File: config.mk
export PLATFORM = ihp-sg13g2
export DESIGN_NAME = pov_spi_rx_flat
export DESIGN_NICKNAME = d
export VERILOG_FILES = /design/src/rtl/pov_spi_rx_if.sv /design/src/rtl/pov_spi_rx.sv /design/src/flat_wrapper.sv
export SDC_FILE = /design/constraint.sdc
export NUM_CORES = 1
export LEC_CHECK = 0
export BUFFER_PORTS_ARGS = -buffer_cell sg13g2_buf_1
export CAP_MARGIN = 30
export CORE_ASPECT_RATIO = 0.8
export CORE_MARGIN = 30
export CORE_UTILIZATION = 53
export CTS_BUF_LIST = sg13g2_buf_8
export DETAILED_ROUTE_END_ITERATION = 12
export PLACE_DENSITY = 0.79
export SETUP_SLACK_MARGIN = 0.4
export SYNTH_ARGS = -nofsm -noshare
export SYNTH_HDL_FRONTEND = slang
export SYNTH_SLANG_ARGS = --single-unit
File: constraint.sdc
create_clock -name clk -period 5.5 [get_ports clk]
set_input_delay 0.55 -clock clk [delete_from_list [all_inputs] [get_ports clk]]
set_output_delay 0.55 -clock clk [all_outputs]
set_load 0.01 [all_outputs]
File: src/rtl/pov_spi_rx_if.sv
// Point-of-view SPI receiver bundle: host-side SPI/tick inputs
// and the committed fixed-point view record with status flags.
interface pov_spi_rx_if #(
    parameter int QM = 6,
    parameter int QN = 10
);
    localparam int W = QM + QN;

    logic         sclk;
    logic         ss_n;
    logic         mosi;
    logic         tick;
    logic [W-1:0] playerX;
    logic [W-1:0] playerY;
    logic [W-1:0] facingX;
    logic [W-1:0] facingY;
    logic [W-1:0] vplaneX;
    logic [W-1:0] vplaneY;
    logic         pov_load;
    logic         pov_pending;
    logic         busy;
    logic         frame_err;

    modport master (
        output sclk, ss_n, mosi, tick,
        input  playerX, playerY, facingX, facingY, vplaneX, vplaneY,
        input  pov_load, pov_pending, busy, frame_err
    );

    modport slave (
        input  sclk, ss_n, mosi, tick,
        output playerX, playerY, facingX, facingY, vplaneX, vplaneY,
        output pov_load, pov_pending, busy, frame_err
    );
endinterface

File: src/rtl/pov_spi_rx.sv
// Mode-0 SPI slave receiving a six-word view record, double-buffered
// so a finished frame only reaches the outputs on the frame tick.
module pov_spi_rx #(
    parameter int QM = 6,
    parameter int QN = 10
) (
    input  logic          clk,
    input  logic          reset,
    pov_spi_rx_if.slave   bus
);
    localparam int W  = QM + QN;
    localparam int FW = 6 * W;
    localparam int CW = $clog2(FW + 2);

    typedef enum logic [1:0] {
        DISARMED = 2'd0,
        IDLE     = 2'd1,
        SHIFT    = 2'd2
    } state_t;

    state_t        state;
    state_t        nxt;
    logic [2:0]    sclk_q;
    logic [1:0]    ss_q;
    logic [1:0]    mosi_q;
    logic [FW-1:0] shift;
    logic [CW-1:0] bitcnt;
    logic [FW-1:0] pend;
    logic          pend_v;
    logic [FW-1:0] pov;
    logic          load_q;

    logic ss_hi;
    logic sclk_rise;
    logic busy;
    logic shift_en;
    logic frame_ok;
    logic frame_bad;

    assign ss_hi     = ss_q[1];
    assign sclk_rise = sclk_q[1] & ~sclk_q[2];

    // ss_n sync resets low so the host must be seen idle before arming
    always_ff @(posedge clk or posedge reset) begin
        if (reset) begin
            sclk_q <= '0;
            ss_q   <= '0;
            mosi_q <= '0;
        end else begin
            sclk_q <= {sclk_q[1:0], bus.sclk};
            ss_q   <= {ss_q[0], bus.ss_n};
            mosi_q <= {mosi_q[0], bus.mosi};
        end
    end

    always_ff @(posedge clk or posedge reset) begin
        if (reset) state <= DISARMED;
        else       state <= nxt;
    end

    always_comb begin
        nxt = state;
        unique case (state)
            DISARMED: if (ss_hi)  nxt = IDLE;
            IDLE:     if (!ss_hi) nxt = SHIFT;
            SHIFT:    if (ss_hi)  nxt = IDLE;
            default:              nxt = DISARMED;
        endcase
    end

    always_comb begin
        busy      = (state == SHIFT);
        shift_en  = busy & ~ss_hi & sclk_rise;
        frame_ok  = busy & ss_hi & (bitcnt == CW'(FW));
        frame_bad = busy & ss_hi & (bitcnt != CW'(FW));
    end

    // Commit reads the old buffer; a frame finishing on the same edge waits
    always_ff @(posedge clk or posedge reset) begin
        if (reset) begin
            shift  <= '0;
            bitcnt <= '0;
            pend   <= '0;
            pend_v <= 1'b0;
            pov    <= '0;
            load_q <= 1'b0;
        end else begin
            load_q <= bus.tick & pend_v;
            if (bus.tick && pend_v) begin
                pov    <= pend;
                pend_v <= 1'b0;
            end
            if (frame_ok) begin
                pend   <= shift;
                pend_v <= 1'b1;
            end
            if (state == IDLE) begin
                bitcnt <= '0;
            end else if (shift_en) begin
                shift <= {shift[FW-2:0], mosi_q[1]};
                if (bitcnt != CW'(FW + 1))
                    bitcnt <= bitcnt + 1'b1;
            end
        end
    end

    assign bus.playerX     = pov[6*W-1 -: W];
    assign bus.playerY     = pov[5*W-1 -: W];
    assign bus.facingX     = pov[4*W-1 -: W];
    assign bus.facingY     = pov[3*W-1 -: W];
    assign bus.vplaneX     = pov[2*W-1 -: W];
    assign bus.vplaneY     = pov[W-1 -: W];
    assign bus.pov_load    = load_q;
    assign bus.pov_pending = pend_v;
    assign bus.busy        = busy;
    assign bus.frame_err   = frame_bad;
endmodule

File: src/flat_wrapper.sv
// flat-port wrapper written by rule: the top's interface ports become plain ports
module pov_spi_rx_flat 
#(
    parameter int QM = 6,
    parameter int QN = 10
)
  (clk, reset, bus_sclk, bus_ss_n, bus_mosi, bus_tick, bus_playerX, bus_playerY, bus_facingX, bus_facingY, bus_vplaneX, bus_vplaneY, bus_pov_load, bus_pov_pending, bus_busy, bus_frame_err);
  pov_spi_rx_if #(.QM(QM), .QN(QN)) bus_i ();
  input  logic clk;
  input  logic reset;
  input wire logic [$bits(bus_i.sclk)-1:0] bus_sclk;
  input wire logic [$bits(bus_i.ss_n)-1:0] bus_ss_n;
  input wire logic [$bits(bus_i.mosi)-1:0] bus_mosi;
  input wire logic [$bits(bus_i.tick)-1:0] bus_tick;
  output wire logic [$bits(bus_i.playerX)-1:0] bus_playerX;
  output wire logic [$bits(bus_i.playerY)-1:0] bus_playerY;
  output wire logic [$bits(bus_i.facingX)-1:0] bus_facingX;
  output wire logic [$bits(bus_i.facingY)-1:0] bus_facingY;
  output wire logic [$bits(bus_i.vplaneX)-1:0] bus_vplaneX;
  output wire logic [$bits(bus_i.vplaneY)-1:0] bus_vplaneY;
  output wire logic [$bits(bus_i.pov_load)-1:0] bus_pov_load;
  output wire logic [$bits(bus_i.pov_pending)-1:0] bus_pov_pending;
  output wire logic [$bits(bus_i.busy)-1:0] bus_busy;
  output wire logic [$bits(bus_i.frame_err)-1:0] bus_frame_err;
  assign bus_i.sclk = bus_sclk;
  assign bus_i.ss_n = bus_ss_n;
  assign bus_i.mosi = bus_mosi;
  assign bus_i.tick = bus_tick;
  assign bus_playerX = bus_i.playerX;
  assign bus_playerY = bus_i.playerY;
  assign bus_facingX = bus_i.facingX;
  assign bus_facingY = bus_i.facingY;
  assign bus_vplaneX = bus_i.vplaneX;
  assign bus_vplaneY = bus_i.vplaneY;
  assign bus_pov_load = bus_i.pov_load;
  assign bus_pov_pending = bus_i.pov_pending;
  assign bus_busy = bus_i.busy;
  assign bus_frame_err = bus_i.frame_err;
  pov_spi_rx #(.QM(QM), .QN(QN)) u_core (.clk(clk), .reset(reset), .bus(bus_i));
endmodule
; ---- Yosys cells after proc, flatten, opt, wreduce, memory -nomap -nowiden
; Cells that the tools add are included.
[op_classes]
eq_ne = 7
div = 0
n_mul = 0
reduce_logical = 9
shift = 0
bitwise = 10
order_cmp = 0
n_mux = 8
add_sub_neg = 1
[op_table]
columns = op, n
row1 = 7-bit 2-to-1 mux, 3
row2 = 7-bit inequality test (second input constant), 2
row3 = 7-bit by 1-bit adder with 7-bit output (second input constant), 1
row4 = 1-bit bitwise AND, 7
row5 = 7-bit equality test (second input constant), 1
row6 = 2-bit AND reduction, 3
row7 = 2-bit nonzero test, 3
row8 = 2-bit 2-to-1 mux, 2
row9 = 2-bit one-hot mux with 2 select lines, 1
row10 = 1-bit inverter, 3
row11 = 2-bit by 1-bit equality test with 1-bit output (second input constant), 1
row12 = 2-bit equality test (second input constant), 1
row13 = 2-bit logical NOT, 1
row14 = 1-bit 2-to-1 mux, 2
row15 = 2-bit by 1-bit inequality test with 1-bit output (second input constant), 1
row16 = 2-bit inequality test (second input constant), 1
row17 = 2-bit OR reduction, 1
row18 = 1-bit logical AND, 1
[word_totals]
mem_count = 0
register_bits = 306
out_inout_bits = 100
input_bits = 6
romBits = 0
latchBits = 0
ram_bits = 0
word_cells = 45

; ---- Logic depth before layout (Yosys ltp)
; Gate-level depths: netlist (run 1).
[logic_depth]
depth_word = 5
depth_mapped = 8
ltp_nobuf = 5

; ---- Worst setup path before layout (run 1)
; OpenSTA, ideal clock, no wires.
[synth_path]
kind = in2reg
startpoint = in bus_tick
endpoint = reg u_core.pov[10]
setup_time_ns = 0.122
arrival_ns = 1.215
path_buffers = 3
stages = 5
required_ns = 5.378
slack_ns = 4.163
cell_sequence = nand2_1 -> buf_1 -> buf_2 -> buf_1 -> mux2_1
[synth_between]
elab_chain_cells = 1
[synth_lines]
columns = item, line_no
row1 = from (decl), flat_wrapper.sv:14  ; input wire logic [$bits(bus_i.tick)-1:0] bus_tick;
row2 = 1-bit logical AND, pov_spi_rx.sv:89  ; if (bus.tick && pend_v) begin
row3 = to (signal assigned), pov_spi_rx.sv:90  ; pov <= pend;
row4 = to (decl), pov_spi_rx.sv:30  ; logic [FW-1:0] pov;
; No other way between the ends.
; A chain may end at the register's enable or synchronous reset.

; ---- Worst setup path after layout (run 1)
[layout_path]
startpoint = reg u_core.state[0]
endpoint = reg u_core.pend[5]
[layout_between]
elab_chain_cells = 3
[layout_lines]
columns = item, line_no
row1 = from (decl), pov_spi_rx.sv:21  ; state_t state;
row2 = from (signal assigned), pov_spi_rx.sv:58  ; else state <= nxt;
row3 = 2-bit equality test, pov_spi_rx.sv:72  ; busy = (state == SHIFT);
row4 = 1-bit bitwise AND (2 in series), pov_spi_rx.sv:74  ; frame_ok = busy & ss_hi & (bitcnt == CW'(FW));
row5 = to (signal assigned), pov_spi_rx.sv:94  ; pend <= shift;
row6 = to (decl), pov_spi_rx.sv:28  ; logic [FW-1:0] pend;
; No other way between the ends.

==> results.ini, run 1 <==
[setup_path]
cp_max_fo = 8
cp.required_ps = 5660
path_delay_family = buffers and inverters
max_stage_delay_ps = 240
r2r_cells = 11
slowest_stage = buf_1
cp.arrival_ps = 2450
cpMostUsedCell = buf_1
r2r_slack_ps = 3210
path_class = reg2reg
path_depth = 11
path_cells = nand2b_2 > inv_1 > nand2_1 > or3_1 > buf_1 > buf_1 > buf_1 > buf_1 > buf_1 > buf_1 > mux2_1
cp_num_buf_inv = 7
start_kind = flop
cp-end-kind = flop

[yosys]
synth_area_leaders = dfrbpq_1 71%, mux2_1 25%, buf_4 0.82%, buf_1 0.41%, buf_2 0.34%
ys_seq_elements = 306
ys_seq_area_share_pct = 70.99
synthTopCellsByCount = 306 x dfrbpq_1, 289 x mux2_1, 12 x buf_1, 12 x buf_4, 8 x buf_2
synth_nets = 684
synth_cell_type_count = 25
avgSynthCellArea_um2 = 31.15
synth_most_common_cell = dfrbpq_1
ys.flop_type = dfrbpq_1
ys_warn_count = 1
synth_top_area_share_pct = 70.99
yosys.area.top_type = dfrbpq_1
synthCells = 678
syn_area_um2 = 21120

[die]
ios = 106
fp.dieArea_um2 = 67550
fp.dieW_um = 283.2
nWellTaps = 0
die_h_um = 238.5
row_count = 47
coreArea_um2 = 39570
initial_utilization_pct = 53.37

[finish]
seq_area_um2 = 14990
area_growth_pct = 10.17
n_fill_cell = 1787
multi_input_area_um2 = 5639
stdcell_area_um2 = 23270
drive_gt1_share_pct = 5.968
final_nets = 894
antenna_cells = 0

[clock_network]
cts.sinks = 306
cts_htree_levels = 3
root_buffer = buf_8
insertion_delay_ps = 280
postCtsHoldBufs = 0
cts_buffer_depth = 3
cts_resized = 0
cts_tree = built
clkTransAtPathRegs_ps = 30
cts_setup_buffers = 0
cts_made_buffers = 48

[sta]
rsz0062_at_grt = false
worst_slew_pin_slew_ps = 525.0
slew_violations = 0
tns_ps = 0
clock_skew_ps = 10.53
clock.fmax_mhz = 436.5
post-route-period-util_pct = 41.65
finalCriticalPeriod_ps = 2291
finalSetupViolCount = 0
drv_fanout = 0
max_slew_margin_pct = 79.06
report.final.hold_viol_count = 0

[run]
cap_violations = 0

[global_routing]
overflow = 0
grt_pass1_wl_um = 44690
antenna_found_initial = 0
grt_pass1_vias = 6333
track_usage_pct = 5.473
grt_start_max_net_pins = 9

[routing]
dr.pass1.iters = 4
wl_per_cell_um = 31.76
drc_errors = 0
ant_nets = 0
avgViaCountPerCell = 6.347
drt-initial-drc-count = 158
routed_wl_um = 28200
vias = 5636

[placement]
dpl.hpwl_um = 21250
place_area_um2 = 22090
gp_congestion = 0.5059
numPortBuffers = 105

[pwr]
powerDensity_nw_per_um2 = 181.9
peakVddDrop_uv = 1751
leakage_nw = 1189

[hold_path]
hp-class = reg2reg
whs_path_depth = 0

[outcome]
status = completed

-- layer usage --
| metal | global-route usage [%] | wire length [µm] | vias up |
|---|---|---|---|
| Metal3 | 8.794 | 12330 | 15 |
| Metal1 | - | - | 3076 |
| Metal4 | 0 | 118 | 0 |
| Metal2 | 13.57 | 15750 | 2545 |
| Metal5 | 0 | 0 | - |
-- sequential cells by signal (all words and copies together), names as in the netlist --
signal                  flops
u_core.sclk_q               3
u_core.ss_q                 2
u_core.state                2
u_core.pend                96
u_core.bitcnt               7
u_core.bus.pov_pending      1
u_core.shift               96
u_core.pov                 96
u_core.mosi_q               2
u_core.bus.pov_load         1
-- worst reg2reg max path, stage delays in order (launching register included) --
cell and delay (ps):
dfrbpq_1 210, nand2b_2 120, inv_1 40, nand2_1 50, or3_1 180, buf_1 210, buf_1 240, buf_1 210
buf_1 230, buf_1 230, buf_1 230, mux2_1 200
-- kinds of logic after synthesis --
family	after synthesis	share of synthesized area, %
and+or+nand+nor	29	1.349
buffers and inverters	43	2.311
AOI/OAI and AO/OA	9	0.3866
DFF	306	70.99
xor gates and xnor gates	2	0.1375
muxes	289	24.83
-- report_power, final --
group,internal (mW),switching (mW)
clock network,0.660,0.509
logic,0.0123,0.0338
registers,3.01,0.00295
-- layout by cell type, fill, tap and decap left out --
master / count
nand2b_1: 2
nor2b_1: 2
nand2_1: 4
dfrbpq_1: 306
nor2_1: 6
nor4_1: 2
inv_8: 1
a21oi_1: 5
nor3_1: 2
buf_8: 49
and3_1: 1
xnor2_1: 2
or4_1: 1
or3_1: 3
mux2_1: 289
buf_1: 196
nand3_1: 1
inv_1: 6
inv_2: 1
nand4_1: 1
nand2b_2: 1
nand3b_1: 2
nor2_2: 1
o21ai_1: 4
-- final timing paths --
| kind | startpoint | end |
|---|---|---|
| worst max-delay path | u_core.state[0] | u_core.pend[5] |
| worst min-delay path | u_core.sclk_q[0] | u_core.sclk_q[1] |
| worst max register to register | u_core.state[0] | u_core.pend[5] |
| worst min register to register | u_core.sclk_q[0] | u_core.sclk_q[1] |
| max in group asynchronous | reset | u_core.pov[78] |
| min in group asynchronous | reset | u_core.pov[93] |
-- per-stage QoR --
stage          instances  utilization [%]  setup WS (ps)  hold slack [ps]  power (mW)
6_report             888            58.80           3209            193.0       4.233
5_1_grt              888            58.80           2996            192.1       4.338
4_1_cts              888            58.80           3186            196.9       4.261
3_5_place_dp         838            55.83           3185            187.8       3.094
3_3_place_gp         838            55.83           3234            184.6       3.093
2_1_floorplan        678                -           2136            183.6       3.095
-- final cells by class --
type,instances,share of cell area (%)
Timing Repair Buffer,196,6.114
Multi-Input combinational cell,329,24.24
Inverter,7,0.1716
Clock inverter,1,0.07798
Sequential cell,306,64.43
Clock buffer,49,4.968
Power figures use the tool's default switching activity.
==> inputs of run 2 (changes only) <==
--- a/config.mk
+++ b/config.mk
@@ -5,14 +5,15 @@
 export SDC_FILE = /design/constraint.sdc
 export NUM_CORES = 1
 export LEC_CHECK = 0
+export ABC_AREA = 1
 export BUFFER_PORTS_ARGS = -buffer_cell sg13g2_buf_1
 export CAP_MARGIN = 30
 export CORE_ASPECT_RATIO = 0.8
 export CORE_MARGIN = 30
-export CORE_UTILIZATION = 53
+export CORE_UTILIZATION = 54
 export CTS_BUF_LIST = sg13g2_buf_8
 export DETAILED_ROUTE_END_ITERATION = 12
-export PLACE_DENSITY = 0.79
+export PLACE_DENSITY = 0.8
 export SETUP_SLACK_MARGIN = 0.4
 export SYNTH_ARGS = -nofsm -noshare
 export SYNTH_HDL_FRONTEND = slang
==> constraint.sdc (replaced) <==
create_clock -name clk -period 2.05 [get_ports clk]
set_input_delay 0.205 -clock clk [delete_from_list [all_inputs] [get_ports clk]]
set_output_delay 0.205 -clock clk [all_outputs]
set_load 0.01 [all_outputs]
==> run 2 against run 1 <==
Against the previous run:
- first-iteration DRC count is 65% higher
- highest routed layer unchanged
- register-to-register slack worse by 2500 ps
- largest power group unchanged
- core utilization hardly changed
==> results.ini, run 2 <==
[setup_path]
slowest_stage = dfrbpq_1
cp.required_ps = 2190
cp_max_fo = 8
path_class = reg2reg
path_delay_family = simple AND/OR/NAND/NOR gates
max_stage_delay_ps = 210
start_kind = flop
cpMostUsedCell = buf_1
cp-end-kind = flop
cp_num_buf_inv = 3
cp.arrival_ps = 1530
path_cells = nand2b_2 > nor4_2 > nand2_2 > buf_1 > buf_2 > buf_1 > o21ai_1

[yosys]
avgSynthCellArea_um2 = 22.37
synth_top_area_share_pct = 66.48
synthTopCellsByCount = 306 x dfrbpq_1, 197 x o21ai_1, 129 x nand2_1
yosys.area.top_type = dfrbpq_1
muxShareOfSynthArea_pct = 7.724
ys_seq_area_share_pct = 66.48
ys_warn_count = 1
synth_nets = 1014
synth_compound_area_share_pct = 8.087
synthXorXnorAreaFrac_pct = 0.1287
syn_area_um2 = 22550
ys.flop_type = dfrbpq_1
synthCells = 1008
synth_cell_type_count = 24
synthSimpleGateAreaFrac_pct = 9.173
synth_area_leaders = dfrbpq_1 66%, o21ai_1 7.9%, mux2_1 7.7%, nand2_1 4.2%, nand2_2 4.1%
synth_most_common_cell = dfrbpq_1
ys_seq_elements = 306
synth_comb_area_leader = simple AND/OR/NAND/NOR gates

[global_routing]
antenna_found_initial = 0
overflow = 0
grt_start_max_net_pins = 9
grt_pass1_wl_um = 52640
track_usage_pct = 6.211
grt_pass1_vias = 7914

[die]
fp.dieW_um = 288.5
ios = 106
fp.dieArea_um2 = 70030
nWellTaps = 0
die_h_um = 242.8
coreArea_um2 = 41370
initial_utilization_pct = 54.51
row_count = 48

[routing]
wl_metal4_um = 316
dr.pass1.iters = 6
dr_wl_metal3_um = 14570
ant_nets = 0
drc_errors = 0
wl_per_cell_um = 26.53
drt-initial-drc-count = 260
drt-metal2-wl_um = 18270
routed_wl_um = 33160
vias = 7422
avgViaCountPerCell = 5.938
top_layer = Metal4

[sta]
clock_skew_ps = 11.98
finalCriticalPeriod_ps = 1388
tns_ps = 0
rsz0062_at_grt = false
drv_fanout = 0
clock.fmax_mhz = 720.5
worst_slew_pin_slew_ps = 322.6
slew_violations = 0
post-route-period-util_pct = 67.70
report.final.hold_viol_count = 0
finalSetupViolCount = 0
max_slew_margin_pct = 87.13

[pwr]
powerDensity_nw_per_um2 = 469.5
leakage_nw = 1208
peakVddDrop_uv = 6885

[outcome]
status = completed

[finish]
final_nets = 1256
antenna_cells = 0
top_regs = u_core.pend: 96 flops, u_core.pov: 96 flops, u_core.shift: 96 flops
area_growth_pct = 7.805
drive_gt1_share_pct = 12.48
final_cells = 1250
final_common_cell = dfrbpq_1
final_cell_mix = 306 x dfrbpq_1, 232 x buf_1, 197 x o21ai_1

[clock_network]
cts.sinks = 306
insertion_delay_ps = 280
cts_resized = 0
cts_made_buffers = 48
root_buffer = buf_8
cts_htree_levels = 3
cts_tree = built
postCtsHoldBufs = 2
clkTransAtPathRegs_ps = 30
cts_setup_buffers = 0
cts_buffer_depth = 3

[hold_path]
hp-class = in2reg

[run]
cap_violations = 0

[placement]
dpl.hpwl_um = 25360
numPortBuffers = 105
gp_congestion = 0.5054
dp.cells = 1198

-- run 2: metrics by stage --
| stage | worst slack [ps] | hold slack (ps) | total power [mW] | util (%) | area (µm²) |
|---|---|---|---|---|---|
| 3_3_place_gp | 730.6 | 183.7 | 8.306 | 55.85 | 23100 |
| 3_5_place_dp | 646.8 | 184.2 | 8.310 | 55.85 | 23100 |
| 6_report | 662.1 | 39.45 | 11.41 | 58.76 | 24310 |
| 5_1_grt | 516.1 | 14.26 | 11.68 | 58.76 | 24310 |
| 4_1_cts | 636.2 | 25.97 | 11.46 | 58.76 | 24310 |
| 2_1_floorplan | 969.1 | 183.6 | 8.255 | - | 22560 |
-- run 2: layout make-up --
cell class                 count  area [µm²]
clock buffer                  49        1156
clock inverter                 1       18.14
fill                        2043       17060
inverter                     113       633.2
multi-input combinational    534        5663
sequential                   306       14990
timing repair buffer         247        1849
-- run 2: path summary, 6_finish.rpt --
kind	end	startpoint	cells past startpoint	slack (ps)
max	u_core.pend[68]	u_core.bitcnt[0]	7	660
min	u_core.mosi_q[0]	bus_mosi	1	40
max reg2reg	u_core.pend[68]	u_core.bitcnt[0]	7	660
min reg2reg	u_core.mosi_q[1]	u_core.mosi_q[0]	0	190
max in group asynchronous	u_core.shift[72]	reset	5	1190
min in group asynchronous	u_core.pov[18]	reset	3	320
-- run 2: power breakdown --
group / switching (mW) / total, mW / internal [mW]
Combinational: 0.107 / 0.139 / 0.0326
Sequential: 0.00572 / 8.09 / 8.08
Clock: 1.41 / 3.18 / 1.77
Total: 1.52 / 11.4 / 9.89
-- run 2: worst register-to-register path, stage by stage (launching register included) --
cell	delay, ps
dfrbpq_1	210
nand2b_2	140
nor4_2	180
nand2_2	170
buf_1	180
buf_2	140
buf_1	140
o21ai_1	110
-- run 2: cell families (layout without fill, tap and decap cells) --
| kind of cell | Yosys count | after routing |
|---|---|---|
| AND/OR/NAND/NOR | 235 | 235 |
| flip-flops | 306 | 306 |
| multiplexers | 96 | 96 |
| AO/OA/AOI/OAI | 201 | 201 |
| XOR/XNOR | 2 | 2 |
| buffers and inverters | 168 | 410 |
-- run 2: per-layer routing --
metal / vias to the layer above / track usage (%)
Metal1: 4024 / -
Metal2: 3329 / 15.35
Metal3: 69 / 10.08
Metal4: 0 / 0
Metal5: - / 0
==> inputs of run 3 (changes only) <==
--- a/config.mk
+++ b/config.mk
@@ -5,15 +5,15 @@
 export SDC_FILE = /design/constraint.sdc
 export NUM_CORES = 1
 export LEC_CHECK = 0
-export ABC_AREA = 1
+export ABC_AREA = 0
 export BUFFER_PORTS_ARGS = -buffer_cell sg13g2_buf_1
 export CAP_MARGIN = 30
 export CORE_ASPECT_RATIO = 0.8
 export CORE_MARGIN = 30
-export CORE_UTILIZATION = 54
+export CORE_UTILIZATION = 58
 export CTS_BUF_LIST = sg13g2_buf_8
 export DETAILED_ROUTE_END_ITERATION = 12
-export PLACE_DENSITY = 0.8
+export PLACE_DENSITY = 0.82
 export SETUP_SLACK_MARGIN = 0.4
 export SYNTH_ARGS = -nofsm -noshare
 export SYNTH_HDL_FRONTEND = slang
==> constraint.sdc (replaced) <==
create_clock -name clk -period 1.5 [get_ports clk]
set_input_delay 0.15 -clock clk [delete_from_list [all_inputs] [get_ports clk]]
set_output_delay 0.15 -clock clk [all_outputs]
set_load 0.01 [all_outputs]
==> run 3 against run 2 <==
Against the previous run:
- sequential share of layout area shrank 2.3 points
- largest cell class unchanged
- cell count shrank 25%
- clock power grew 36%
==> results.ini, run 3 (same netlist as run 1, synthesis figures left out) <==
[pwr]
power_mw = 15.62
combPwrFrac_pct = 1.5
intPower_mw = 13.56
p_sw_mw = 2.055
switching_share_pct = 13.16
p_seq_share_pct = 70.8
powerDensity_nw_per_um2 = 617.8
clkPwrFrac_pct = 27.7
leakage_nw = 918.8
peakVddDrop_uv = 4768

[global_routing]
grt_start_max_net_pins = 9
overflow = 0
antenna_found_initial = 0
grt_pass1_wl_um = 50420
grt_pass1_vias = 6823
track_usage_pct = 6.709

[setup_path]
cp.arrival_ps = 1400
path_class = reg2reg
cp.required_ps = 1650
path_cells = nand2b_2 > buf_8 > buf_8 > nor3_2 > buf_8 > buf_16 > buf_8 > mux2_1
cp_max_fo = 8
max_stage_delay_ps = 180
cpMostUsedCell = buf_8
start_kind = flop
slowest_stage = dfrbpq_2
cp-end-kind = flop

[finish]
antenna_cells = 0
area_growth_pct = 19.71
final_cells = 939
n_fill_cell = 1313
drive_gt1_share_pct = 15.76
final_nets = 945
final_common_cell = dfrbpq_1
multi_input_area_um2 = 5677
seq_area_um2 = 15000
stdcell_area_um2 = 25280
top_regs = u_core.pend: 96 flops, u_core.pov: 96 flops, u_core.shift: 96 flops
final_cell_mix = 301 x dfrbpq_1, 289 x mux2_1, 163 x buf_1

[routing]
ant_nets = 0
dr.pass1.iters = 6
dr_wl_metal3_um = 12940
wl_metal4_um = 363
drt-initial-drc-count = 202
drc_errors = 0
routed_wl_um = 32530
avgViaCountPerCell = 6.510
wl_per_cell_um = 34.65
drt-metal2-wl_um = 19220
vias = 6113

[die]
initial_utilization_pct = 58.38
fp.dieArea_um2 = 63050
fp.dieW_um = 273.3
die_h_um = 230.7
ios = 106
coreArea_um2 = 36170
nWellTaps = 0
row_count = 45

[clock_network]
clkTransAtPathRegs_ps = 40
cts_made_buffers = 48
root_buffer = buf_8
insertion_delay_ps = 280
cts.sinks = 306
cts_tree = built
cts_buffer_depth = 3
cts_htree_levels = 3

[sta]
slew_violations = 0
drv_fanout = 0
report.final.hold_viol_count = 0
finalSetupViolCount = 0
fin_ws_ps = 254.3
tns_ps = 0
max_slew_margin_pct = 89.84
worst_slew_pin_slew_ps = 254.8
rsz0062_at_grt = true
post-route-period-util_pct = 83.05
clock.fmax_mhz = 802.8
clock_skew_ps = 8.934
finalCriticalPeriod_ps = 1246

[placement]
dp.cells = 856
dpl_worst_slack_ps = 59.93
numPortBuffers = 105
place_area_um2 = 22450
dpl.hpwl_um = 23330
gp_congestion = 0.5034

[run]
cap_violations = 0

[outcome]
status = completed

[hold_path]
hp-class = in2reg

run 3: worst paths after layout:
check,start,end,slack [ps],cells past startpoint
min in group asynchronous,reset,u_core.pend[77],140,2
hold / removal,bus_tick,u_core.bus.pov_pending,80,2
hold reg to reg,u_core.mosi_q[0],u_core.mosi_q[1],200,0
setup reg to reg,u_core.state[0],u_core.shift[25],250,8
setup / recovery,u_core.state[0],u_core.shift[25],250,8
max in group asynchronous,reset,u_core.pend[37],780,5
run 3: metal layers:
metal   track usage, %  part of all wire, %  up-vias
Metal4         0.02020                  1.1        0
Metal1               -                    -     3190
Metal3           9.770                   40       54
Metal5               0                    0        -
Metal2           17.80                   59     2869
run 3: metrics by stage:
step	hold WS, ps	util (%)
floorplan	182.2	-
global placement	186.4	62.06
detailed placement	191.2	62.06
CTS	38.04	68.70
global route	38.04	69.89
finish	77.38	69.89
run 3: worst max-delay path: cells and delay by family, from the launching register on:
| family | cells | cell delay, ps |
|---|---|---|
| buffers and inverters | 5 | 500 |
| and+or+nand+nor | 2 | 270 |
| DFF | 1 | 180 |
| muxes | 1 | 170 |
run 3: layout make-up:
class | instances | share of cell area (%)
clock buffer | 49 | 4.572
sequential | 306 | 59.33
multi-input combinational | 329 | 22.46
clock inverter | 1 | 0.07177
timing repair buffer | 247 | 13.36
inverter | 7 | 0.2081
run 3: power groups by stage:
stage	logic, mW	clock network, mW	registers (mW)
after detailed placement	0.193	0	11.2
after global routing	0.249	4.66	11.1
after floorplan	0.113	0	11.2
after CTS	0.220	4.37	11.1
after global placement	0.182	0	11.2
final	0.233	4.32	11.1
run 3: what timing repair did:
| item | CTS | global route |
|---|---|---|
| pin swaps | 3 | 6 |
| endpoints found under the setup margin | 227 | 246 |
| hold buffers | 3 | 0 |
| setup buffers | 17 | 13 |
| endpoints found under the hold margin | 3 | 0 |
| gates resized for setup | 111 | 36 |
